<file path="src/rtl/ps_slot_scheduler_if.sv">
`default_nettype none
// ============================================================================
// Module   : ps_slot_scheduler_if
// Purpose  : Requester/serializer bundle shared by the slot scheduler.
// Revision : 1.0 - initial release
// ============================================================================
interface ps_slot_scheduler_if #(
    parameter int NUM_REQ = 4
);
    localparam int c_grant_w = $clog2(NUM_REQ);

    logic [NUM_REQ-1:0]   req_valid;
    logic [NUM_REQ*8-1:0] req_data;
    logic [NUM_REQ-1:0]   req_ack;
    logic [7:0]           data_in_PS;
    logic                 valid_in_PS;
    logic [c_grant_w-1:0] grant_id;
    logic                 slot_start;
    logic                 trained;

    // Requester side drives the byte offers and observes the slot outputs.
    modport master (
        output req_valid, req_data,
        input  req_ack, data_in_PS, valid_in_PS, grant_id, slot_start, trained
    );

    modport slave (
        input  req_valid, req_data,
        output req_ack, data_in_PS, valid_in_PS, grant_id, slot_start, trained
    );
endinterface
`default_nettype wire

</file>
<file path="src/rtl/ps_slot_scheduler.sv">
`default_nettype none
// ============================================================================
// Module   : ps_slot_scheduler
// Purpose  : Round-robin slot scheduler feeding one parallel-to-serial unit.
// Revision : 1.0 - initial release
// ============================================================================
module ps_slot_scheduler #(
    parameter int         NUM_REQ      = 4,
    parameter int         BITS_PER_SYM = 8,
    parameter int         TRAIN_SYMS   = 4,
    parameter logic [7:0] COM_SYM      = 8'hBC
) (
    input  wire logic          clk_PS,
    input  wire logic          reset,
    ps_slot_scheduler_if.slave bus
);

    localparam int c_grant_w = $clog2(NUM_REQ);
    localparam int c_cnt_w   = (BITS_PER_SYM > 1) ? $clog2(BITS_PER_SYM) : 1;
    localparam int c_train_w = $clog2(TRAIN_SYMS + 1);

    localparam logic [c_cnt_w-1:0]   c_last_bit   = c_cnt_w'(BITS_PER_SYM - 1);
    localparam logic [c_train_w-1:0] c_last_train = c_train_w'(TRAIN_SYMS - 1);
    localparam logic [c_grant_w-1:0] c_last_req   = c_grant_w'(NUM_REQ - 1);
    localparam logic [NUM_REQ-1:0]   c_ack_base   = NUM_REQ'(1);

    typedef enum logic [0:0] {
        ST_TRAIN = 1'b0,
        ST_RUN   = 1'b1
    } state_t;

    state_t               r_state;
    state_t               w_state_nxt;
    logic [c_cnt_w-1:0]   r_bit_cnt;
    logic [c_train_w-1:0] r_train_cnt;
    logic [c_train_w-1:0] w_train_nxt;
    logic [c_grant_w-1:0] r_last_grant;
    logic [c_grant_w-1:0] w_last_nxt;
    logic [7:0]           r_data;
    logic [7:0]           w_data_nxt;
    logic                 r_valid;
    logic                 w_valid_nxt;
    logic [c_grant_w-1:0] r_grant;
    logic [c_grant_w-1:0] w_grant_nxt;
    logic [NUM_REQ-1:0]   r_ack;
    logic [NUM_REQ-1:0]   w_ack_nxt;
    logic                 r_slot_start;
    logic                 w_slot_start_nxt;
    logic                 r_trained;
    logic                 w_trained_nxt;

    logic                 w_boundary;
    logic                 w_arb;
    logic                 w_win_found;
    logic [c_grant_w-1:0] w_win_idx;
    logic [7:0]           w_win_byte;

    assign w_boundary = (r_bit_cnt == c_last_bit);

    // Rotating-priority search starting just after the previous winner.
    always_comb begin
        logic [c_grant_w-1:0] cand;
        cand        = '0;
        w_win_found = 1'b0;
        w_win_idx   = '0;
        w_win_byte  = COM_SYM;
        for (int off = 1; off <= NUM_REQ; off++) begin
            cand = r_last_grant + c_grant_w'(off);
            if (!w_win_found && bus.req_valid[cand]) begin
                w_win_found = 1'b1;
                w_win_idx   = cand;
            end
        end
        for (int i = 0; i < NUM_REQ; i++) begin
            if (w_win_idx == c_grant_w'(i)) begin
                w_win_byte = bus.req_data[8*i +: 8];
            end
        end
    end

    always_comb begin
        w_state_nxt      = r_state;
        w_train_nxt      = r_train_cnt;
        w_last_nxt       = r_last_grant;
        w_data_nxt       = r_data;
        w_valid_nxt      = r_valid;
        w_grant_nxt      = r_grant;
        w_ack_nxt        = '0;
        w_slot_start_nxt = 1'b0;
        w_trained_nxt    = r_trained;
        w_arb            = 1'b0;

        if (w_boundary) begin
            w_slot_start_nxt = 1'b1;
            unique case (r_state)
                ST_TRAIN: begin
                    w_data_nxt  = COM_SYM;
                    w_valid_nxt = 1'b0;
                    // The last training boundary also opens the first data slot.
                    if (r_train_cnt == c_last_train) begin
                        w_state_nxt   = ST_RUN;
                        w_trained_nxt = 1'b1;
                        w_arb         = 1'b1;
                    end else begin
                        w_train_nxt = r_train_cnt + c_train_w'(1);
                    end
                end
                ST_RUN: begin
                    w_arb = 1'b1;
                end
                default: begin
                    w_state_nxt = ST_TRAIN;
                end
            endcase
        end

        if (w_arb) begin
            if (w_win_found) begin
                w_data_nxt  = w_win_byte;
                w_valid_nxt = 1'b1;
                w_grant_nxt = w_win_idx;
                w_last_nxt  = w_win_idx;
                w_ack_nxt   = c_ack_base << w_win_idx;
            end else begin
                w_data_nxt  = COM_SYM;
                w_valid_nxt = 1'b0;
            end
        end
    end

    always_ff @(posedge clk_PS or posedge reset) begin
        if (reset) begin
            r_state      <= ST_TRAIN;
            r_bit_cnt    <= '0;
            r_train_cnt  <= '0;
            r_last_grant <= c_last_req;
            r_data       <= COM_SYM;
            r_valid      <= 1'b0;
            r_grant      <= '0;
            r_ack        <= '0;
            r_slot_start <= 1'b0;
            r_trained    <= 1'b0;
        end else begin
            r_state      <= w_state_nxt;
            r_bit_cnt    <= w_boundary ? '0 : r_bit_cnt + c_cnt_w'(1);
            r_train_cnt  <= w_train_nxt;
            r_last_grant <= w_last_nxt;
            r_data       <= w_data_nxt;
            r_valid      <= w_valid_nxt;
            r_grant      <= w_grant_nxt;
            r_ack        <= w_ack_nxt;
            r_slot_start <= w_slot_start_nxt;
            r_trained    <= w_trained_nxt;
        end
    end

    assign bus.req_ack     = r_ack;
    assign bus.data_in_PS  = r_data;
    assign bus.valid_in_PS = r_valid;
    assign bus.grant_id    = r_grant;
    assign bus.slot_start  = r_slot_start;
    assign bus.trained     = r_trained;

endmodule
`default_nettype wire

</file>
<file path="src/flat_wrapper.sv">
// flat-port wrapper written by rule: the top's interface ports become plain ports
module ps_slot_scheduler_flat 
#(
    parameter int         NUM_REQ      = 4,
    parameter int         BITS_PER_SYM = 8,
    parameter int         TRAIN_SYMS   = 4,
    parameter logic [7:0] COM_SYM      = 8'hBC
)
  (clk_PS, reset, bus_req_valid, bus_req_data, bus_req_ack, bus_data_in_PS, bus_valid_in_PS, bus_grant_id, bus_slot_start, bus_trained);
  ps_slot_scheduler_if #(.NUM_REQ(NUM_REQ)) bus_i ();
  input  wire logic clk_PS;
  input  wire logic reset;
  input wire logic [$bits(bus_i.req_valid)-1:0] bus_req_valid;
  input wire logic [$bits(bus_i.req_data)-1:0] bus_req_data;
  output wire logic [$bits(bus_i.req_ack)-1:0] bus_req_ack;
  output wire logic [$bits(bus_i.data_in_PS)-1:0] bus_data_in_PS;
  output wire logic [$bits(bus_i.valid_in_PS)-1:0] bus_valid_in_PS;
  output wire logic [$bits(bus_i.grant_id)-1:0] bus_grant_id;
  output wire logic [$bits(bus_i.slot_start)-1:0] bus_slot_start;
  output wire logic [$bits(bus_i.trained)-1:0] bus_trained;
  assign bus_i.req_valid = bus_req_valid;
  assign bus_i.req_data = bus_req_data;
  assign bus_req_ack = bus_i.req_ack;
  assign bus_data_in_PS = bus_i.data_in_PS;
  assign bus_valid_in_PS = bus_i.valid_in_PS;
  assign bus_grant_id = bus_i.grant_id;
  assign bus_slot_start = bus_i.slot_start;
  assign bus_trained = bus_i.trained;
  ps_slot_scheduler #(.NUM_REQ(NUM_REQ), .BITS_PER_SYM(BITS_PER_SYM), .TRAIN_SYMS(TRAIN_SYMS), .COM_SYM(COM_SYM)) u_core (.clk_PS(clk_PS), .reset(reset), .bus(bus_i));
endmodule
</file>
<file path="config.mk">
export PLATFORM = ihp-sg13g2
export DESIGN_NAME = ps_slot_scheduler_flat
export DESIGN_NICKNAME = d
export VERILOG_FILES = /design/src/rtl/ps_slot_scheduler_if.sv /design/src/rtl/ps_slot_scheduler.sv /design/src/flat_wrapper.sv
export SDC_FILE = /design/constraint.sdc
export NUM_CORES = 1
export LEC_CHECK = 0
export BUFFER_PORTS_ARGS = -buffer_cell sg13g2_buf_2
export CAP_MARGIN = 20
export CORE_MARGIN = 20
export CORE_UTILIZATION = 56
export DETAILED_ROUTE_END_ITERATION = 8
export GPL_TIMING_DRIVEN = 0
export PLACE_DENSITY = 0.87
export RECOVER_POWER = 25
export SYNTH_ARGS = -nofsm -noshare
export SYNTH_HDL_FRONTEND = slang
export SYNTH_SLANG_ARGS = --single-unit
</file>
<file path="constraint.sdc">
create_clock -name clk_PS -period 2.1 [get_ports clk_PS]
set_clock_uncertainty 0.2 [all_clocks]
set_input_delay 0.105 -clock clk_PS [delete_from_list [all_inputs] [get_ports clk_PS]]
set_output_delay 0.105 -clock clk_PS [all_outputs]
set_load 0.02 [all_outputs]
</file>
<file path="ihp-sg13g2_excerpts/config.mk">
# From ihp-sg13g2/config.mk (excerpt)
# A value set with ?= is a default, which the design's own settings replace.
export DONT_USE_CELLS += \
sg13g2_lgcp_1 \
sg13g2_sighold \
sg13g2_slgcp_1 \
sg13g2_dfrbp_2
export IO_PLACER_V ?= Metal2
export IO_PLACER_H ?= Metal3
export CORE_MARGIN ?= 17.5
export PLACE_DENSITY ?= 0.65
export MIN_ROUTING_LAYER    ?= Metal2
export MAX_ROUTING_LAYER    ?= Metal5
</file>
<file path="ihp-sg13g2_excerpts/tech.lef">
# From ihp-sg13g2/lef/sg13g2_tech.lef (excerpt)
LAYER Metal1
  TYPE ROUTING ;
  DIRECTION HORIZONTAL ;
  PITCH 0.42 ;
  WIDTH 0.16 ;
END Metal1
LAYER Metal2
  TYPE ROUTING ;
  DIRECTION VERTICAL ;
  PITCH 0.48 ;
  WIDTH 0.20 ;
END Metal2
LAYER Metal3
  TYPE ROUTING ;
  DIRECTION HORIZONTAL ;
  PITCH 0.42 ;
  WIDTH 0.20 ;
END Metal3
LAYER Metal4
  TYPE ROUTING ;
  DIRECTION VERTICAL ;
  PITCH 0.48 ;
  WIDTH 0.20 ;
END Metal4
LAYER Metal5
  TYPE ROUTING ;
  DIRECTION HORIZONTAL ;
  PITCH 0.42 ;
  WIDTH 0.20 ;
END Metal5
# From ihp-sg13g2/lef/sg13g2_stdcell.lef (excerpt)
SITE CoreSite
  CLASS CORE ;
  SIZE 0.48 BY 3.78 ;
END CoreSite
</file>
<file path="ihp-sg13g2_excerpts/setRC.tcl">
# From ihp-sg13g2/setRC.tcl (excerpt)
# kohm/um and pF/um, for estimates until the routed wires are extracted.
set_layer_rc -layer Metal2 -resistance 2.53519E-03 -capacitance 1.69121E-04
set_layer_rc -layer Metal3 -resistance 1.54329E-03 -capacitance 1.82832E-04
set_layer_rc -layer Metal4 -resistance 6.31424E-04 -capacitance 1.66454E-04
set_layer_rc -layer Metal5 -resistance 6.84051E-04 -capacitance 8.57431E-05
set_wire_rc -signal -resistance 2.07259E-03 -capacitance 1.73072E-04
set_wire_rc -clock -resistance 2.48603E-03 -capacitance 1.44812E-04
</file>
<file path="ihp-sg13g2_excerpts/cells.lib">
/* Excerpt of the cell library that the flow read, with its values unchanged. It holds, for a
   selection of cell families, the type with the most total area after synthesis of the first run.
   Some cells of the worst setup path after layout of the first run are included. Some of that
   path's arcs have their delay table, with only the index points near the path's slews and loads.
   Of an arc's conditions, only those that set its delay on the path are kept. The other tables are
   samples, cut to their first index points. Other cells, attributes and tables are omitted. */
/* ihp-sg13g2/lib/sg13g2_stdcell_typ_1p20V_25C.lib */
library (sg13g2_stdcell_typ_1p20V_25C) {
  delay_model : table_lookup;
  capacitive_load_unit (1,pf);
  leakage_power_unit : "1pW";
  time_unit : "1ns";
  voltage_unit : "1V";
  input_threshold_pct_fall : 50;
  input_threshold_pct_rise : 50;
  nom_temperature : 25;
  nom_voltage : 1.2;
  output_threshold_pct_fall : 50;
  output_threshold_pct_rise : 50;
  slew_lower_threshold_pct_fall : 20;
  slew_lower_threshold_pct_rise : 20;
  slew_upper_threshold_pct_fall : 80;
  slew_upper_threshold_pct_rise : 80;
  operating_conditions (sg13g2_stdcell_typ_1p20V_25C) {
    process : 1;
    temperature : 25;
    voltage : 1.2;
  }
  power_lut_template (POWER_7x7ds1) {
    variable_1 : input_transition_time;
    variable_2 : total_output_net_capacitance;
  }
  lu_table_template (TIMING_DELAY_7x7ds1) {
    variable_1 : input_net_transition;
    variable_2 : total_output_net_capacitance;
  }
  power_lut_template (passive_POWER_7x1ds1) {
    variable_1 : input_transition_time;
  }
  cell (sg13g2_a21o_1) {
    area : 12.7008;
    cell_leakage_power : 158.296;
    pin (X) {
      direction : "output";
      function : "((A1*A2)+B1)";
      timing () {
        related_pin : "B1";
        timing_sense : positive_unate;
        timing_type : combinational;
        when : "(A1 * !A2)";
        cell_fall (TIMING_DELAY_7x7ds1) {
          index_1 ("0.0966, 0.174");
          index_2 ("0.001, 0.0234");
          values ( \
            "0.12255, 0.187535", \
            "0.146158, 0.212662" \
          );
        }
      }
      internal_power () {
        related_pin : "B1";
        rise_power (POWER_7x7ds1) {
          index_1 ("0.0186, 0.0966");
          index_2 ("0.001, 0.0234");
          values ( \
            "0.0061412, 0.0065501", \
            "0.00579136, 0.00613839" \
          );
        }
      }
    }
    pin (A1) {
      direction : "input";
      capacitance : 0.00271758;
      rise_capacitance : 0.00270998;
      fall_capacitance : 0.00272519;
    }
    pin (A2) {
      direction : "input";
      capacitance : 0.00280734;
      rise_capacitance : 0.00285139;
      fall_capacitance : 0.00276328;
    }
    pin (B1) {
      direction : "input";
      capacitance : 0.00263163;
      rise_capacitance : 0.00269596;
      fall_capacitance : 0.00256731;
    }
  }
  cell (sg13g2_a21oi_1) {
    area : 9.072;
    pin (Y) {
      direction : "output";
      function : "!((A1*A2)+B1)";
      timing () {
        related_pin : "B1";
        timing_sense : negative_unate;
        timing_type : combinational;
        when : "(A1 * !A2)";
        cell_rise (TIMING_DELAY_7x7ds1) {
          index_1 ("0.0966, 0.174");
          index_2 ("0.001, 0.0234");
          values ( \
            "0.0714742, 0.213119", \
            "0.0880628, 0.246723" \
          );
        }
      }
    }
    pin (A1) {
      direction : "input";
      capacitance : 0.00301392;
      rise_capacitance : 0.00298592;
      fall_capacitance : 0.00304192;
    }
    pin (A2) {
      direction : "input";
      capacitance : 0.00304949;
      rise_capacitance : 0.00309582;
      fall_capacitance : 0.00300316;
    }
    pin (B1) {
      direction : "input";
      capacitance : 0.00287829;
      rise_capacitance : 0.0029488;
      fall_capacitance : 0.00280779;
    }
  }
  cell (sg13g2_buf_1) {
    area : 7.2576;
    pin (X) {
      direction : "output";
      function : "A";
      timing () {
        related_pin : "A";
        timing_sense : positive_unate;
        timing_type : combinational;
        cell_fall (TIMING_DELAY_7x7ds1) {
          index_1 ("0.0186, 0.0966");
          index_2 ("0.001, 0.0234, 0.039, 0.0648");
          values ( \
            "0.0526983, 0.107891, 0.142774, 0.200168", \
            "0.0854813, 0.142136, 0.177085, 0.234525" \
          );
        }
      }
    }
    pin (A) {
      direction : "input";
      capacitance : 0.00226339;
      rise_capacitance : 0.00229273;
      fall_capacitance : 0.00223405;
    }
  }
  cell (sg13g2_dfrbpq_1) {
    area : 48.9888;
    cell_leakage_power : 510.516;
    pin (Q) {
      direction : "output";
      function : "IQ";
      timing () {
        related_pin : "CLK";
        timing_sense : non_unate;
        timing_type : rising_edge;
        cell_rise (TIMING_DELAY_7x7ds1) {
          index_1 ("0.0186, 0.0966");
          index_2 ("0.001, 0.0234");
          values ( \
            "0.156312, 0.221556", \
            "0.193883, 0.259702" \
          );
        }
      }
    }
    pin (CLK) {
      direction : "input";
      capacitance : 0.00276968;
      rise_capacitance : 0.00296935;
      fall_capacitance : 0.00253673;
      internal_power () {
        rise_power (passive_POWER_7x1ds1) {
          index_1 ("0.0186, 0.0966, 0.174");
          values ( \
            "0.0110468, 0.0106605, 0.0106869" \
          );
        }
      }
    }
    pin (D) {
      direction : "input";
      capacitance : 0.00141962;
      rise_capacitance : 0.00140953;
      fall_capacitance : 0.00142972;
    }
    pin (RESET_B) {
      direction : "input";
      capacitance : 0.00508666;
      rise_capacitance : 0.00509659;
      fall_capacitance : 0.00507838;
    }
    ff (IQ,IQN) {
      clear : "RESET_B'";
      clocked_on : "CLK";
      next_state : "D";
    }
  }
  cell (sg13g2_inv_1) {
    area : 5.4432;
    cell_leakage_power : 63.0032;
    pin (Y) {
      direction : "output";
      function : "!(A)";
    }
    pin (A) {
      direction : "input";
      capacitance : 0.00286745;
      rise_capacitance : 0.0029192;
      fall_capacitance : 0.00281571;
    }
  }
  cell (sg13g2_mux4_1) {
    area : 38.1024;
    cell_leakage_power : 464.975;
    pin (X) {
      direction : "output";
      function : "(A0*(!S0*!S1))+(A1*(S0*!S1))+(A2*(!S0*S1))+(A3*(S0*S1))";
    }
    pin (A0) {
      direction : "input";
      capacitance : 0.0027824;
      rise_capacitance : 0.00282588;
      fall_capacitance : 0.00273892;
    }
    pin (A1) {
      direction : "input";
      capacitance : 0.00275974;
      rise_capacitance : 0.00280055;
      fall_capacitance : 0.00271894;
    }
    pin (A2) {
      direction : "input";
      capacitance : 0.00278105;
      rise_capacitance : 0.0028228;
      fall_capacitance : 0.0027393;
    }
    pin (A3) {
      direction : "input";
      capacitance : 0.00284281;
      rise_capacitance : 0.00288339;
      fall_capacitance : 0.00280222;
    }
    pin (S0) {
      direction : "input";
      capacitance : 0.00824878;
      rise_capacitance : 0.00983066;
      fall_capacitance : 0.0066669;
    }
    pin (S1) {
      direction : "input";
      capacitance : 0.00501805;
      rise_capacitance : 0.0050733;
      fall_capacitance : 0.0049628;
    }
  }
  cell (sg13g2_nand3_1) {
    area : 9.072;
    pin (Y) {
      direction : "output";
      function : "!(A*B*C)";
      timing () {
        related_pin : "B";
        timing_sense : negative_unate;
        timing_type : combinational;
        cell_fall (TIMING_DELAY_7x7ds1) {
          index_1 ("0.0186, 0.0966");
          index_2 ("0.001, 0.0234, 0.039");
          values ( \
            "0.0533148, 0.188643, 0.281644", \
            "0.0793009, 0.223065, 0.316535" \
          );
        }
      }
    }
    pin (A) {
      direction : "input";
      capacitance : 0.00287977;
      rise_capacitance : 0.00291574;
      fall_capacitance : 0.0028438;
    }
    pin (B) {
      direction : "input";
      capacitance : 0.00300949;
      rise_capacitance : 0.00311491;
      fall_capacitance : 0.00290407;
    }
    pin (C) {
      direction : "input";
      capacitance : 0.00297917;
      rise_capacitance : 0.00310025;
      fall_capacitance : 0.00285809;
    }
  }
  cell (sg13g2_or2_1) {
    area : 9.072;
    pin (X) {
      direction : "output";
      function : "(A+B)";
      timing () {
        related_pin : "A";
        timing_sense : positive_unate;
        timing_type : combinational;
        cell_fall (TIMING_DELAY_7x7ds1) {
          index_1 ("0.0186, 0.0966");
          index_2 ("0.001, 0.0234");
          values ( \
            "0.0927283, 0.157376", \
            "0.122088, 0.187558" \
          );
        }
      }
    }
    pin (A) {
      direction : "input";
      capacitance : 0.00246875;
      rise_capacitance : 0.0024593;
      fall_capacitance : 0.00247819;
    }
    pin (B) {
      direction : "input";
      capacitance : 0.00229712;
      rise_capacitance : 0.00234896;
      fall_capacitance : 0.00224527;
    }
  }
}
</file>
=== Word-level counts from Yosys, hierarchy flattened ===
Cells that the tools add are included.
Widths: inputs -> output; s select.

* Memories kept: 0
* Latch bits: 0
* RAM bits: 0
* Memory bits (read-only): 0
* Word-level logic and storage cells: 76
* Register bits after elaboration: 26
* Input bits: 38
* Output and inout port bits: 17

* Magnitude comparators: 4
* Add/sub/neg operators: 5
* Shift-type cells: 1
* Mux-type cells: 36
* Div/mod/pow operators: 0
* Equality and inequality tests: 6
* Reductions and logical operators: 12
* Multiply operators: 0
* Bitwise logic cells: 2

{| class="wikitable"
|+ Operators by type and width
! kind !! count
|-
| $mux 8 || 8
|-
| $mux 1 || 16
|-
| $lt 2x3->1 const B || 4
|-
| $bmux 1 s2 || 4
|-
| $mux 2 || 4
|-
| $mux 4 || 2
|-
| $add 3x1->3 const B || 2
|-
| $reduce_and 3->1 || 2
|-
| $add 2x2->2 const B || 2
|-
| $eq 2x2->1 const B || 2
|-
| $reduce_and 2->1 || 2
|-
| $shl 1x2->4 const A || 1
|-
| $eq 3x2->1 const B || 1
|-
| $eq 3x3->1 const B || 1
|-
| $logic_and 1x1->1 || 3
|-
| $logic_not 1->1 || 3
|-
| $mux 3 || 1
|-
| $add 2x1->2 const B || 1
|-
| $eq 2x1->1 const B || 1
|-
| $logic_not 2->1 || 1
|-
| $ne 2x2->1 const B || 1
|-
| $not 1->1 || 2
|-
| $pmux 1 s2 || 1
|-
| $reduce_bool 2->1 || 1
|}

=== Longest topological paths before layout ===
Gate-level depths: netlist of the first run.

* Word-level depth: 20
* Depth in mapped cells: 8
* Depth with buffers taken out: 5

=== Least setup slack after synthesis of the first run ===
Ideal clock, no wire load.

* Path type: register -> register
* Start: register u_core.r_last_grant[0]
* End: register u_core.r_data[0] (netlist: u_core.bus.data_in_PS[0])
* Slack: 0.792 ns
* Arrival time: 0.989 ns
* Cell stages (with the launch flop): 8
* Clock period less this slack: 1.308 ns
* Path through: dfrbpq_1 and2_1 buf_2 nor3_2 o21ai_1 buf_4 mux4_1 a21o_1

* Word-level cells in the longest chain between the ends: 20

{| class="wikitable"
|+ Ends and longest elaborated chain
! element !! line !! RTL
|-
| start, declared || ps_slot_scheduler.sv:37 || <nowiki>logic [c_grant_w-1:0] r_last_grant;</nowiki>
|-
| start signal, assigned || ps_slot_scheduler.sv:136 || <nowiki>r_last_grant <= c_last_req;</nowiki>
|-
| start signal, assigned || ps_slot_scheduler.sv:147 || <nowiki>r_last_grant <= w_last_nxt;</nowiki>
|-
| $add 2x1->2 || ps_slot_scheduler.sv:68 || <nowiki>cand = r_last_grant + c_grant_w'(off);</nowiki>
|-
| $bmux 1 s2 || ps_slot_scheduler.sv:69 || <nowiki>if (!w_win_found && bus.req_valid[cand]) begin</nowiki>
|-
| $mux 1 (not written as such) || ps_slot_scheduler.sv:69 ||
|-
| $mux 1 || ps_slot_scheduler.sv:69 ||
|-
| $logic_not 1->1 || ps_slot_scheduler.sv:69 ||
|-
| $logic_and 1x1->1 || ps_slot_scheduler.sv:69 ||
|-
| $mux 1 || ps_slot_scheduler.sv:69 ||
|-
| $logic_not 1->1 || ps_slot_scheduler.sv:69 ||
|-
| $logic_and 1x1->1 || ps_slot_scheduler.sv:69 ||
|-
| $mux 1 || ps_slot_scheduler.sv:69 ||
|-
| $logic_not 1->1 || ps_slot_scheduler.sv:69 ||
|-
| $logic_and 1x1->1 || ps_slot_scheduler.sv:69 ||
|-
| $mux 2 || ps_slot_scheduler.sv:69 ||
|-
| $logic_not 2->1 || ps_slot_scheduler.sv:75 || <nowiki>if (w_win_idx == c_grant_w'(i)) begin</nowiki>
|-
| $mux 8 (4 in a row) || ps_slot_scheduler.sv:75 ||
|-
| $mux 8 (*) || ps_slot_scheduler.sv:118 || <nowiki>if (w_win_found) begin</nowiki>
|-
| $mux 8 (*) || ps_slot_scheduler.sv:117 || <nowiki>if (w_arb) begin</nowiki>
|-
| end signal, assigned || ps_slot_scheduler.sv:148 || <nowiki>r_data <= w_data_nxt;</nowiki>
|-
| end, declared || ps_slot_scheduler.sv:39 || <nowiki>logic [7:0] r_data;</nowiki>
|}

Every way passes the cells marked *; elsewhere a longest branch is shown, timed or not. The select of a mux whose other input is x is not followed.
A chain may end at the register's enable or synchronous reset.

=== Worst setup path in the final report of the first run ===
* Start: register u_core.r_bit_cnt[0]
* End: register u_core.r_data[5] (netlist: u_core.bus.data_in_PS[5])

* Word-level cells in the longest chain between the ends: 4

{| class="wikitable"
|+ Ends and longest elaborated chain
! element !! line !! RTL
|-
| start, declared || ps_slot_scheduler.sv:34 || <nowiki>logic [c_cnt_w-1:0] r_bit_cnt;</nowiki>
|-
| start signal, assigned || ps_slot_scheduler.sv:145 || <nowiki>r_bit_cnt <= w_boundary ? '0 : r_bit_cnt + c_cnt_w'(1);</nowiki>
|-
| $eq 3x3->1 (*) || ps_slot_scheduler.sv:58 || <nowiki>assign w_boundary = (r_bit_cnt == c_last_bit);</nowiki>
|-
| $mux 1 || ps_slot_scheduler.sv:93 || <nowiki>if (w_boundary) begin</nowiki>
|-
| $ne 2x2->1 (no line) / $reduce_bool 2->1 (equally long branches) || n/a ||
|-
| $reduce_and 2->1 (no line) || n/a ||
|}

Every way passes the cells marked *; elsewhere a longest branch is shown, timed or not.

=== The excerpt's cells in the synthesized netlist of the first run ===
{| class="wikitable"
|+ Cells by type
! library cell !! count !! area (um2)
|-
| dfrbpq_1 || 26 || 1273.7
|-
| a21o_1 || 14 || 177.8
|-
| a21oi_1 || 17 || 154.2
|-
| inv_1 || 24 || 130.6
|-
| mux4_1 || 3 || 114.3
|-
| nand3_1 || 7 || 63.5
|-
| or2_1 || 3 || 27.2
|-
| buf_1 || 2 || 14.5
|-
| types not in the excerpt (17) || 69 || 785.6
|-
| total || 165 || 2741.6
|}

=== Cell delays on the worst setup path of the routed design of the first run ===
Loads are pin plus wire capacitance. Wire resistance can move a delay away from a plain table lookup.

* Path type: register -> register
* Clock arrival at the launching flip-flop: 0.1946 ns

{| class="wikitable"
|+ Arc by arc
! library cell !! pins !! edges !! wire delay to the input (ns) !! input slew (ns) !! load (pF) !! cell delay (ns) !! arrival at the output (ns)
|-
| dfrbpq_1 || CLK to Q || rise to rise || 0.0000 || 0.0468 || 0.0205 || 0.2268 || 0.4215
|-
| nand3_1 || B to Y || rise to fall || 0.0001 || 0.0906 || 0.0031 || 0.0910 || 0.5125
|-
| buf_2 || A to X || fall to fall || 0.0000 || 0.0595 || 0.0107 || 0.0932 || 0.6056
|-
| buf_1 || A to X || fall to fall || 0.0001 || 0.0299 || 0.0362 || 0.1412 || 0.7470
|-
| a21o_1 || B1 to X || fall to fall || 0.0002 || 0.1171 || 0.0109 || 0.1577 || 0.9049
|-
| or2_1 || A to X || fall to fall || 0.0001 || 0.0505 || 0.0120 || 0.1366 || 1.0416
|-
| buf_2 || A to X || fall to fall || 0.0002 || 0.0533 || 0.0101 || 0.0895 || 1.1313
|-
| buf_1 || A to X || fall to fall || 0.0001 || 0.0290 || 0.0404 || 0.1501 || 1.2814
|-
| a21oi_1 || B1 to Y || fall to rise || 0.0009 || 0.1299 || 0.0057 || 0.1098 || 1.3921
|-
| a21o_1 || A1 to X || rise to rise || 0.0001 || 0.0881 || 0.0032 || 0.1198 || 1.5120
|}

* Arrival time: 1.5120 ns
* Required time: 1.9846 ns
* Slack: 0.4726 ns

==> results.sh, run 1 <==
export IMPL_path_class="flop to flop"
export IMPL_relSlewSlack_pct=90.3
export IMPL_crit_required_ns=1.98
export IMPL_ys_ff_latch=26
export IMPL_hold_viol=0
export IMPL_avgViaCountPerCell=5.82
export IMPL_clkSinkCount=26
export IMPL_worstMarginPinSlew_ns=0.242
export IMPL_synth_simple_area_share_pct=17.5
export IMPL_dpl_cell_area_um2=3310
export IMPL_synth_top_area_cell="dfrbpq_1"
export IMPL_yosys_top_cells_area="dfrbpq_1 46%, a21o_1 6.5%, a21oi_1 5.6%"
export IMPL_hp_class="primary input to flop"
export IMPL_drv_cap=0
export IMPL_area_sequential_um2=1270
export IMPL_syn_to_final_growth_pct=23.8
export IMPL_numCtsBuffers=5
export IMPL_syn_nets=203
export IMPL_grt_max_degree=9
export IMPL_port_buffers=54
export IMPL_die_w_um=110
export IMPL_cts_root_buf="buf_4"
export IMPL_cts_resized=0
export IMPL_power_leakage_nw=92.8
export IMPL_drive_gt1_share_pct=29.1
export IMPL_worstPathMaxFanout=8
export IMPL_period_needed_ns=1.63
export IMPL_rsz0062_at_grt="false"
export IMPL_yosys_warnings=1
export IMPL_drv_fanout=0
export IMPL_pin_count=55
export IMPL_post_cts_setup_buffer_count=0
export IMPL_gp_congestion=0.562
export IMPL_htreeDepth=2
export IMPL_routedWlPerCell_um=26.1
export IMPL_arrival_ns=1.51
export IMPL_vdd_drop_max_mv=2.80
export IMPL_hold_buffers=0
export IMPL_synth_seq_area_share_pct=46.5
export IMPL_final_nets=275
export IMPL_syn_avg_cell_area_um2=16.6
export IMPL_finalSetupTns_ns=0
export IMPL_final_cell_mix="57 x buf_2, 26 x inv_1, 26 x dfrbpq_1"
export IMPL_cp_slowest_cell="dfrbpq_1"
export IMPL_cpPeakStageDelay_ns=0.23
export IMPL_grt_antenna_before_repair=0
export IMPL_ys_types=25
export IMPL_rows=17
export IMPL_hpwl_um=5030
export IMPL_outcome="complete, no violations"
export IMPL_crit_path_end_kind="flop"
export IMPL_dr_pass1_iters=4
export IMPL_fin_area_um2=3390
export IMPL_track_usage_pct=7.30
export IMPL_cts_path_max_buffers=2
export IMPL_drtIter0Drc=108
export IMPL_first_global_vias=1464
export IMPL_cp_top_family="buffers and inverters"
export IMPL_fp_dieArea_um2=12100
export IMPL_netlist_area_um2=2740
export IMPL_tritoncts="done"
export IMPL_muxShareOfSynthArea_pct=8.14
export IMPL_cp_start_kind="flop"
export IMPL_drc=0
export IMPL_fmax_mhz=614
export IMPL_overflow=0
export IMPL_fin_crit_sh_pct=77.5
export IMPL_core_um2=4470
export IMPL_wirelength_um=6190
export IMPL_syn_inst=165
export IMPL_worstPathCellList="nand3_1 > buf_2 > buf_1 > a21o_1 > or2_1 > buf_2 > buf_1 > a21oi_1 > a21o_1"
export IMPL_synth_comb_area_leader="simple AND/OR/NAND/NOR gates"
export IMPL_start_util_pct=61.3
export IMPL_clk_pin_slew_ns=0.05
export IMPL_die_h_um=110
export IMPL_yosysTopAreaCellShare_pct=46.5
export IMPL_fillCellCount=194
export IMPL_setup_violations=0
export IMPL_tapCellCount=0
export IMPL_final_common_cell="buf_2"
export IMPL_synth_compound_gate_area_share_pct=16.6
export IMPL_grt_first_pass_wirelength_um=9800
export IMPL_drv_slew=0
export IMPL_ant_nets=0
export IMPL_multi_input_area_um2=1190
export IMPL_crit_buf_inv=4
export IMPL_n_antenna_cell=0
export IMPL_p_per_area_nw_per_um2=375
export IMPL_vias=1380
export IMPL_synth_xor_area_share_pct=1.06
export IMPL_clock_latency_ns=0.20
## power by group
| part | switching, mW | internal, mW |
|---|---|---|
| Clock | 0.106 | 0.0909 |
| Sequential | 0.0199 | 0.722 |
| Combinational | 0.161 | 0.173 |
| Total | 0.287 | 0.985 |
## Yosys cell counts (all sizes together)
master  count
dfrbpq     26
inv        24
a21oi      17
a21o       14
buf        11
nor2       11
nor3        8
and2        7
nand3       7
a221oi      6
and3        6
mux2        6
nand2       5
nor2b       4
o21ai       4
mux4        3
or2         3
nand3b      1
xnor2       1
xor2        1
## worst paths after layout
check / startpoint / slack, ns / depth (start not counted) / endpoint
worst max-delay path: u_core.r_bit_cnt[0] / 0.47 / 9 / u_core.bus.data_in_PS[5]
worst min-delay path: bus_req_data[12] / 0.03 / 5 / u_core.bus.data_in_PS[4]
worst max register to register: u_core.r_bit_cnt[0] / 0.47 / 9 / u_core.bus.data_in_PS[5]
worst min register to register: u_core.bus.trained / 0.09 / 1 / u_core.bus.trained
max in group asynchronous: reset / 1.09 / 5 / u_core.bus.req_ack[2]
min in group asynchronous: reset / 0.05 / 3 / u_core.r_bit_cnt[1]
## registers in the layout, summed over array words and instances (netlist names)
| register | flops |
|---|---|
| u_core.r_state | 1 |
| u_core.bus.slot_start | 1 |
| u_core.r_bit_cnt | 3 |
| u_core.bus.req_ack | 4 |
| u_core.r_last_grant | 2 |
| u_core.bus.valid_in_PS | 1 |
| u_core.bus.data_in_PS | 8 |
| u_core.r_train_cnt | 3 |
| u_core.bus.grant_id | 2 |
| u_core.bus.trained | 1 |
## metal layers
layer / vias up / GRT usage, % / routed length (µm)
Metal5: - / 0 / 0
Metal4: 2 / 0.158 / 210
Metal3: 33 / 10.3 / 2460
Metal2: 617 / 20.0 / 3520
Metal1: 728 / - / -
## tightest hold or removal path, cell delays in order
cell and delay (ns):
buf_2 0.05, inv_1 0.03, a21oi_1 0.04, a21oi_1 0.06, a21o_1 0.11
## stage by stage
| step | util (%) | hold WS [ns] | setup WS, ns | cells | total power, mW |
|---|---|---|---|---|---|
| after floorplan | - | 0.0589 | 0.792 | 165 | 0.971 |
| after global placement | 72.3 | 0.0682 | 0.703 | 219 | 1.06 |
| after detailed placement | 74.0 | 0.0784 | 0.475 | 230 | 1.08 |
| after CTS | 75.9 | 0.0234 | 0.460 | 237 | 1.28 |
| after global routing | 75.9 | 0.0460 | 0.356 | 237 | 1.32 |
| final | 75.9 | 0.0311 | 0.473 | 237 | 1.27 |
## final cells by class
cell class	instances	area share, %
Clock inverter	2	0.321
Sequential cell	26	37.5
Buffer	11	4.44
Clock buffer	5	2.14
Inverter	24	3.85
Timing Repair Buffer	65	16.7
Multi-Input combinational cell	104	35.0
## cell families after synthesis
logic type / count (synthesis)
xor gates and xnor gates: 2
and+or+nand+nor: 52
muxes: 9
AOI/OAI and AO/OA: 41
DFF: 26
buffers and inverters: 35
Note: power is estimated with default switching activity, not from simulation.
==> inputs of run 2 (changes only) <==
--- a/config.mk
+++ b/config.mk
@@ -8,10 +8,10 @@
 export BUFFER_PORTS_ARGS = -buffer_cell sg13g2_buf_2
 export CAP_MARGIN = 20
 export CORE_MARGIN = 20
-export CORE_UTILIZATION = 56
+export CORE_UTILIZATION = 47
 export DETAILED_ROUTE_END_ITERATION = 8
 export GPL_TIMING_DRIVEN = 0
-export PLACE_DENSITY = 0.87
+export PLACE_DENSITY = 0.78
 export RECOVER_POWER = 25
 export SYNTH_ARGS = -nofsm -noshare
 export SYNTH_HDL_FRONTEND = slang
==> constraint.sdc (replaced) <==
create_clock -name clk_PS -period 1.4 [get_ports clk_PS]
set_clock_uncertainty 0.2 [all_clocks]
set_input_delay 0.07 -clock clk_PS [delete_from_list [all_inputs] [get_ports clk_PS]]
set_output_delay 0.07 -clock clk_PS [all_outputs]
set_load 0.02 [all_outputs]
==> run 2 against run 1 <==
Compared with the run above: count of clock-buffer cells in the layout unchanged; critical path depth decreased by 1; via count increased by 0.14%; worst hold slack got worse by 0.028 ns; maximum frequency increased by 21%; sequential power increased by 50%.
==> results.sh, run 2 (synthesized netlist as in run 1, its figures left out) <==
export IMPL_outcome="complete, no violations"
export IMPL_total_power_mw=1.95
export IMPL_finalSetupTns_ns=0
export IMPL_port_buffers=54
export IMPL_gp_congestion=0.576
export IMPL_hpwl_um=4740
export IMPL_drtIter0Drc=49
export IMPL_pin_count=55
export IMPL_drv_slew=0
export IMPL_avgViaCountPerCell=5.53
export IMPL_cpPeakStageDelay_ns=0.21
export IMPL_die_w_um=116
export IMPL_worstPathMaxFanout=8
export IMPL_final_cell_mix="59 x buf_2, 26 x inv_1, 21 x dfrbpq_1"
export IMPL_cp_slowest_cell="dfrbpq_2"
export IMPL_final_core_util_pct=66.8
export IMPL_drc=0
export IMPL_vias=1382
export IMPL_cp_start_kind="flop"
export IMPL_fp_dieArea_um2=13500
export IMPL_use_metal4_pct=0
export IMPL_fin_crit_sh_pct=96.1
export IMPL_clkSinkCount=26
export IMPL_cts_path_max_buffers=2
export IMPL_worstMarginPinSlew_ns=0.257
export IMPL_crit_required_ns=1.28
export IMPL_track_usage_pct=6.39
export IMPL_drv_fanout=0
export IMPL_crit_top_cell="buf_4"
export IMPL_top_usage_layer="Metal2"
export IMPL_n_antenna_cell=0
export IMPL_syn_to_final_growth_pct=32.8
export IMPL_rows=19
export IMPL_relSlewSlack_pct=89.7
export IMPL_core_um2=5450
export IMPL_grt_antenna_before_repair=0
export IMPL_fmax_mhz=743
export IMPL_p_per_area_nw_per_um2=537
export IMPL_tritoncts="done"
export IMPL_cp_top_family="buffers and inverters"
export IMPL_power_leakage_nw=141
export IMPL_hold_viol=0
export IMPL_wirelength_um=6140
export IMPL_crit_path_end_kind="flop"
export IMPL_tapCellCount=0
export IMPL_vdd_drop_max_mv=2.00
export IMPL_cts_root_buf="buf_4"
export IMPL_drv_cap=0
export IMPL_setup_violations=0
export IMPL_routedWlPerCell_um=24.6
export IMPL_grt_first_pass_wirelength_um=9550
export IMPL_arrival_ns=1.23
export IMPL_period_needed_ns=1.35
export IMPL_worstHoldStart="bus_req_data[26]"
export IMPL_clock_latency_ns=0.20
export IMPL_drive_gt1_share_pct=34.8
export IMPL_hold_path_end="u_core.bus.data_in_PS[2]"
export IMPL_largest_reg_flops=8
export IMPL_htreeDepth=2
export IMPL_first_global_vias=1436
export IMPL_path_class="flop to flop"
export IMPL_rr_worst_depth=8
export IMPL_use_metal3_pct=9.79
export IMPL_numCtsBuffers=5
export IMPL_die_h_um=116
export IMPL_start_util_pct=50.3
export IMPL_crit_buf_inv=3
export IMPL_ant_nets=0
export IMPL_regToRegEndpoint="u_core.bus.data_in_PS[6]"
export IMPL_whs_path_depth=4
export IMPL_rsz0062_at_grt="true"
export IMPL_overflow=0
export IMPL_grt_max_degree=9
export IMPL_dr_pass1_iters=4
export IMPL_final_nets=288
export IMPL_final_common_cell="buf_2"
export IMPL_use_metal2_pct=16.6
export IMPL_worst_r2r_startpoint="u_core.r_last_grant[0]"
export IMPL_clk_pin_slew_ns=0.05
export IMPL_rrSetupSlack_ns=0.05
export IMPL_hp_class="primary input to flop"
export IMPL_worstPathCellList="and2_2 > nor3_2 > o21ai_1 > buf_4 > buf_8 > buf_4 > mux4_1 > a21o_1"
-- run 2: how the worst max path moves through the flow --
| stage | from | cells past startpoint | end |
|---|---|---|---|
| floorplan | u_core.r_last_grant[0] | 7 | u_core.bus.data_in_PS[0] |
| global placement | u_core.r_last_grant[0] | 8 | u_core.bus.data_in_PS[6] |
| detailed placement | u_core.r_last_grant[0] | 9 | u_core.bus.data_in_PS[6] |
| CTS | u_core.r_last_grant[0] | 8 | u_core.bus.data_in_PS[6] |
| global route | u_core.r_last_grant[0] | 8 | u_core.bus.data_in_PS[6] |
| finish | u_core.r_last_grant[0] | 8 | u_core.bus.data_in_PS[6] |
-- run 2: worst register-to-register path: cells and delay by family, from the launching register on --
family / cells / stage delay [ns]
flip-flops: 1 / 0.21
multiplexers: 1 / 0.14
AND/OR/NAND/NOR: 2 / 0.16
buffers and inverters: 3 / 0.31
AO/OA/AOI/OAI: 2 / 0.21
-- run 2: layout make-up --
cell class                      count  area, µm²
Buffer                             10        158
Clock buffer                        5       72.6
Clock inverter                      2       10.9
Fill cell                         266       1810
Inverter                           24        131
Multi-Input combinational cell    104       1200
Sequential cell                    26       1280
Timing Repair Buffer               79        782
-- run 2: routing by layer --
| metal | wire [µm] | up-vias |
|---|---|---|
| Metal5 | 0 | - |
| Metal4 | 77 | 0 |
| Metal3 | 2630 | 21 |
| Metal2 | 3430 | 610 |
| Metal1 | - | 751 |
-- run 2: stage by stage --
| step | hold WS, ns | setup slack, ns | cell area [µm²] | cells |
|---|---|---|---|---|
| global placement | 0.0726 | -0.00945 | 3230 | 219 |
| floorplan | 0.0589 | 0.0921 | 2740 | 165 |
| detailed placement | 0.0843 | -0.220 | 3320 | 231 |
| global route | 0.00940 | 0.0000896 | 3640 | 250 |
| finish | 0.00343 | 0.0541 | 3640 | 250 |
| CTS | 0.00302 | 0.00392 | 3540 | 245 |
-- run 2: power by group --
part / switching [mW] / internal [mW] / total (mW)
registers: 0.0241 / 1.09 / 1.11
logic: 0.258 / 0.295 / 0.553
clock network: 0.155 / 0.136 / 0.291
total: 0.437 / 1.52 / 1.95
-- run 2: timing repair --
action	CTS	global route
endpoints found under the hold margin	4	0
resized for setup	15	11
pin swaps	0	5
setup buffers	4	5
endpoints found under the setup margin	16	9
hold buffers	4	0
==> inputs of run 3 (changes only) <==
--- a/config.mk
+++ b/config.mk
@@ -5,10 +5,12 @@
 export SDC_FILE = /design/constraint.sdc
 export NUM_CORES = 1
 export LEC_CHECK = 0
-export BUFFER_PORTS_ARGS = -buffer_cell sg13g2_buf_2
+export ABC_AREA = 1
+export BUFFER_PORTS_ARGS = -buffer_cell sg13g2_buf_4
 export CAP_MARGIN = 20
 export CORE_MARGIN = 20
 export CORE_UTILIZATION = 47
+export CTS_CLUSTER_SIZE = 6
 export DETAILED_ROUTE_END_ITERATION = 8
 export GPL_TIMING_DRIVEN = 0
 export PLACE_DENSITY = 0.78
==> run 3 against run 2 <==
Compared with the run above: the flow now finishes with violations (hold timing, setup timing); final cell count is 28% higher; sequential share of layout area is 6.7 points lower; setup slack worse by 0.52 ns; combinational power grew to 5.4 times the previous value; sequential power is 16% higher; register-to-register slack worse by 0.52 ns; via count is 27% higher; total power is 140% higher; synthesized cell count is 28% higher.
==> results.sh, run 3 <==
export IMPL_die_w_um=117
export IMPL_setup_ws_ns=-0.466
export IMPL_gp_congestion=0.534
export IMPL_largest_reg_flops=8
export IMPL_worstMarginPinSlew_ns=0.235
export IMPL_hold_viol=1
export IMPL_fillCellCount=233
export IMPL_final_nets=357
export IMPL_fmax_mhz=536
export IMPL_drv_cap=0
export IMPL_crit_buf_inv=5
export IMPL_routedWlPerCell_um=24.6
export IMPL_cp_top_family="simple AND/OR/NAND/NOR gates"
export IMPL_drive_gt1_share_pct=35.1
export IMPL_cpPeakStageDelay_ns=0.22
export IMPL_cp_slowest_cell="nand4_1"
export IMPL_place_ws_ns=-0.684
export IMPL_drtIter0Drc=84
export IMPL_fp_dieArea_um2=13700
export IMPL_ant_nets=0
export IMPL_wirelength_um=7850
export IMPL_grt_first_pass_wirelength_um=11200
export IMPL_rows=19
export IMPL_grt_max_degree=9
export IMPL_core_um2=5480
export IMPL_yosysTopAreaCellShare_pct=45.8
export IMPL_ys_ff_latch=26
export IMPL_clkSinkCount=26
export IMPL_worstPathMaxFanout=8
export IMPL_netlist_area_um2=2780
export IMPL_yosys_warnings=1
export IMPL_syn_avg_cell_area_um2=13.2
export IMPL_drv_fanout=0
export IMPL_hpwl_um=4910
export IMPL_setup_violations=16
export IMPL_tapCellCount=0
export IMPL_numCtsBuffers=5
export IMPL_clk_pin_slew_ns=0.05
export IMPL_die_h_um=117
export IMPL_port_buffers=54
export IMPL_vias=1758
export IMPL_grt_antenna_before_repair=0
export IMPL_drv_slew=0
export IMPL_ys_types=21
export IMPL_path_class="flop to flop"
export IMPL_power_leakage_nw=107
export IMPL_avgViaCountPerCell=5.51
export IMPL_start_util_pct=50.7
export IMPL_outcome="complete, but fails checks"
export IMPL_syn_nets=249
export IMPL_multi_input_area_um2=1390
export IMPL_clock_latency_ns=0.19
export IMPL_first_global_vias=1751
export IMPL_track_usage_pct=7.15
export IMPL_syn_to_final_growth_pct=60.2
export IMPL_drc=0
export IMPL_cts_root_buf="buf_4"
export IMPL_area_sequential_um2=1270
export IMPL_arrival_ns=1.74
export IMPL_pin_count=55
export IMPL_yosys_top_cells_area="dfrbpq_1 46%, nand2_1 18%, nand3_1 5.2%"
export IMPL_synth_most_common_cell="nand2_1"
export IMPL_relSlewSlack_pct=90.6
export IMPL_cp_start_kind="flop"
export IMPL_htreeDepth=2
export IMPL_worstPathCellList="buf_8 > buf_16 > inv_16 > nand2_2 > nand2_2 > nor2_2 > nand4_1 > nand3_1 > buf_2 > buf_4 > nand3_1 > nand3_1 > nand2_1 > nand2_1 > nand2_1"
export IMPL_syn_inst=211
export IMPL_synth_seq_area_share_pct=45.8
export IMPL_final_common_cell="buf_4"
export IMPL_cts_path_max_buffers=2
export IMPL_tritoncts="done"
export IMPL_synth_ff_type="dfrbpq_1"
export IMPL_total_power_mw=4.59
export IMPL_vdd_drop_max_mv=15.9
export IMPL_p_per_area_nw_per_um2=1030
export IMPL_final_core_util_pct=81.3
export IMPL_n_antenna_cell=0
export IMPL_crit_required_ns=1.28
export IMPL_final_cell_mix="60 x buf_4, 55 x nand2_1, 26 x inv_1, 26 x buf_1, 26 x dfrbpq_1"
export IMPL_synth_common_cells="70 x nand2_1, 26 x dfrbpq_1, 25 x inv_1"
export IMPL_violations="hold timing, setup timing"
export IMPL_fin_crit_sh_pct=133
export IMPL_rsz0062_at_grt="true"
export IMPL_hp_class="primary input to flop"
export IMPL_whs_ns=-0.000993
export IMPL_period_needed_ns=1.87
export IMPL_overflow=0
export IMPL_finalSetupTns_ns=-5.00
export IMPL_crit_path_end_kind="flop"
export IMPL_synth_top_area_cell="dfrbpq_1"
export IMPL_dr_pass1_iters=4
[run 3: per-stage QoR]
stage / instances / instance area [µm²] / hold slack [ns]
after global placement: 265 / 3590 / 0.0564
final: 319 / 4460 / -0.000993
after floorplan: 211 / 2810 / 0.0207
after detailed placement: 276 / 3670 / 0.0611
after global routing: 319 / 4460 / 0.0156
after CTS: 309 / 4280 / 0.00170
[run 3: worst min-delay path, stage by stage]
cell     delay, ns
buf_4         0.06
nand2_1       0.06
nand2_2       0.05
nand2_2       0.05
nand2_2       0.03
nand2_1       0.04
[run 3: metal layers]
metal | wire [µm] | vias up | global-route usage [%] | share of wire [%]
Metal5 | 0 | - | 0 | 0
Metal4 | 492 | 0 | 0.207 | 6.3
Metal3 | 3250 | 85 | 10.8 | 41
Metal2 | 4110 | 780 | 18.6 | 52
Metal1 | - | 893 | - | -
[run 3: worst paths after layout]
check / startpoint / end / slack, ns / depth (start not counted)
max in group asynchronous: reset / u_core.bus.grant_id[0] / 0.54 / 4
worst min-delay path: bus_req_data[21] / u_core.bus.data_in_PS[5] / -0.001 / 6
worst max-delay path: u_core.r_last_grant[0] / u_core.bus.data_in_PS[7] / -0.47 / 15
worst min register to register: u_core.r_bit_cnt[0] / u_core.r_bit_cnt[0] / 0.07 / 1
min in group asynchronous: reset / u_core.r_train_cnt[1] / 0.16 / 3
worst max register to register: u_core.r_last_grant[0] / u_core.bus.data_in_PS[7] / -0.47 / 15
[run 3: cell type report]
cell class	count	area share (%)
repair buffers	101	31.6
multi-input cells	153	31.2
flip-flops and latches	26	28.6
inverters	27	4.28
plain buffers	5	2.44
clock buffers	5	1.63
clock inverters	2	0.244
[run 3: timing repair]
action	in CTS	in global routing
endpoints found under the setup margin	17	16
hold buffers	10	0
pin swaps	6	11
gates resized for setup	34	19
hold endpoints to repair	8	0
setup buffers	16	10
[run 3: cells by family (layout without fill, tap and decap cells)]
logic type / after synthesis / in the layout / synth area share, %
buffers and inverters: 32 / 140 / 7.70
AOI/OAI and AO/OA: 18 / 18 / 6.39
and+or+nand+nor: 130 / 130 / 37.5
DFF: 26 / 26 / 45.8
xor gates and xnor gates: 5 / 5 / 2.61
[run 3: power by group]
part / total (mW) / internal [mW] / switching (mW)
Sequential: 1.29 / 1.21 / 0.0830
Combinational: 3.01 / 1.52 / 1.48
Clock: 0.297 / 0.137 / 0.161
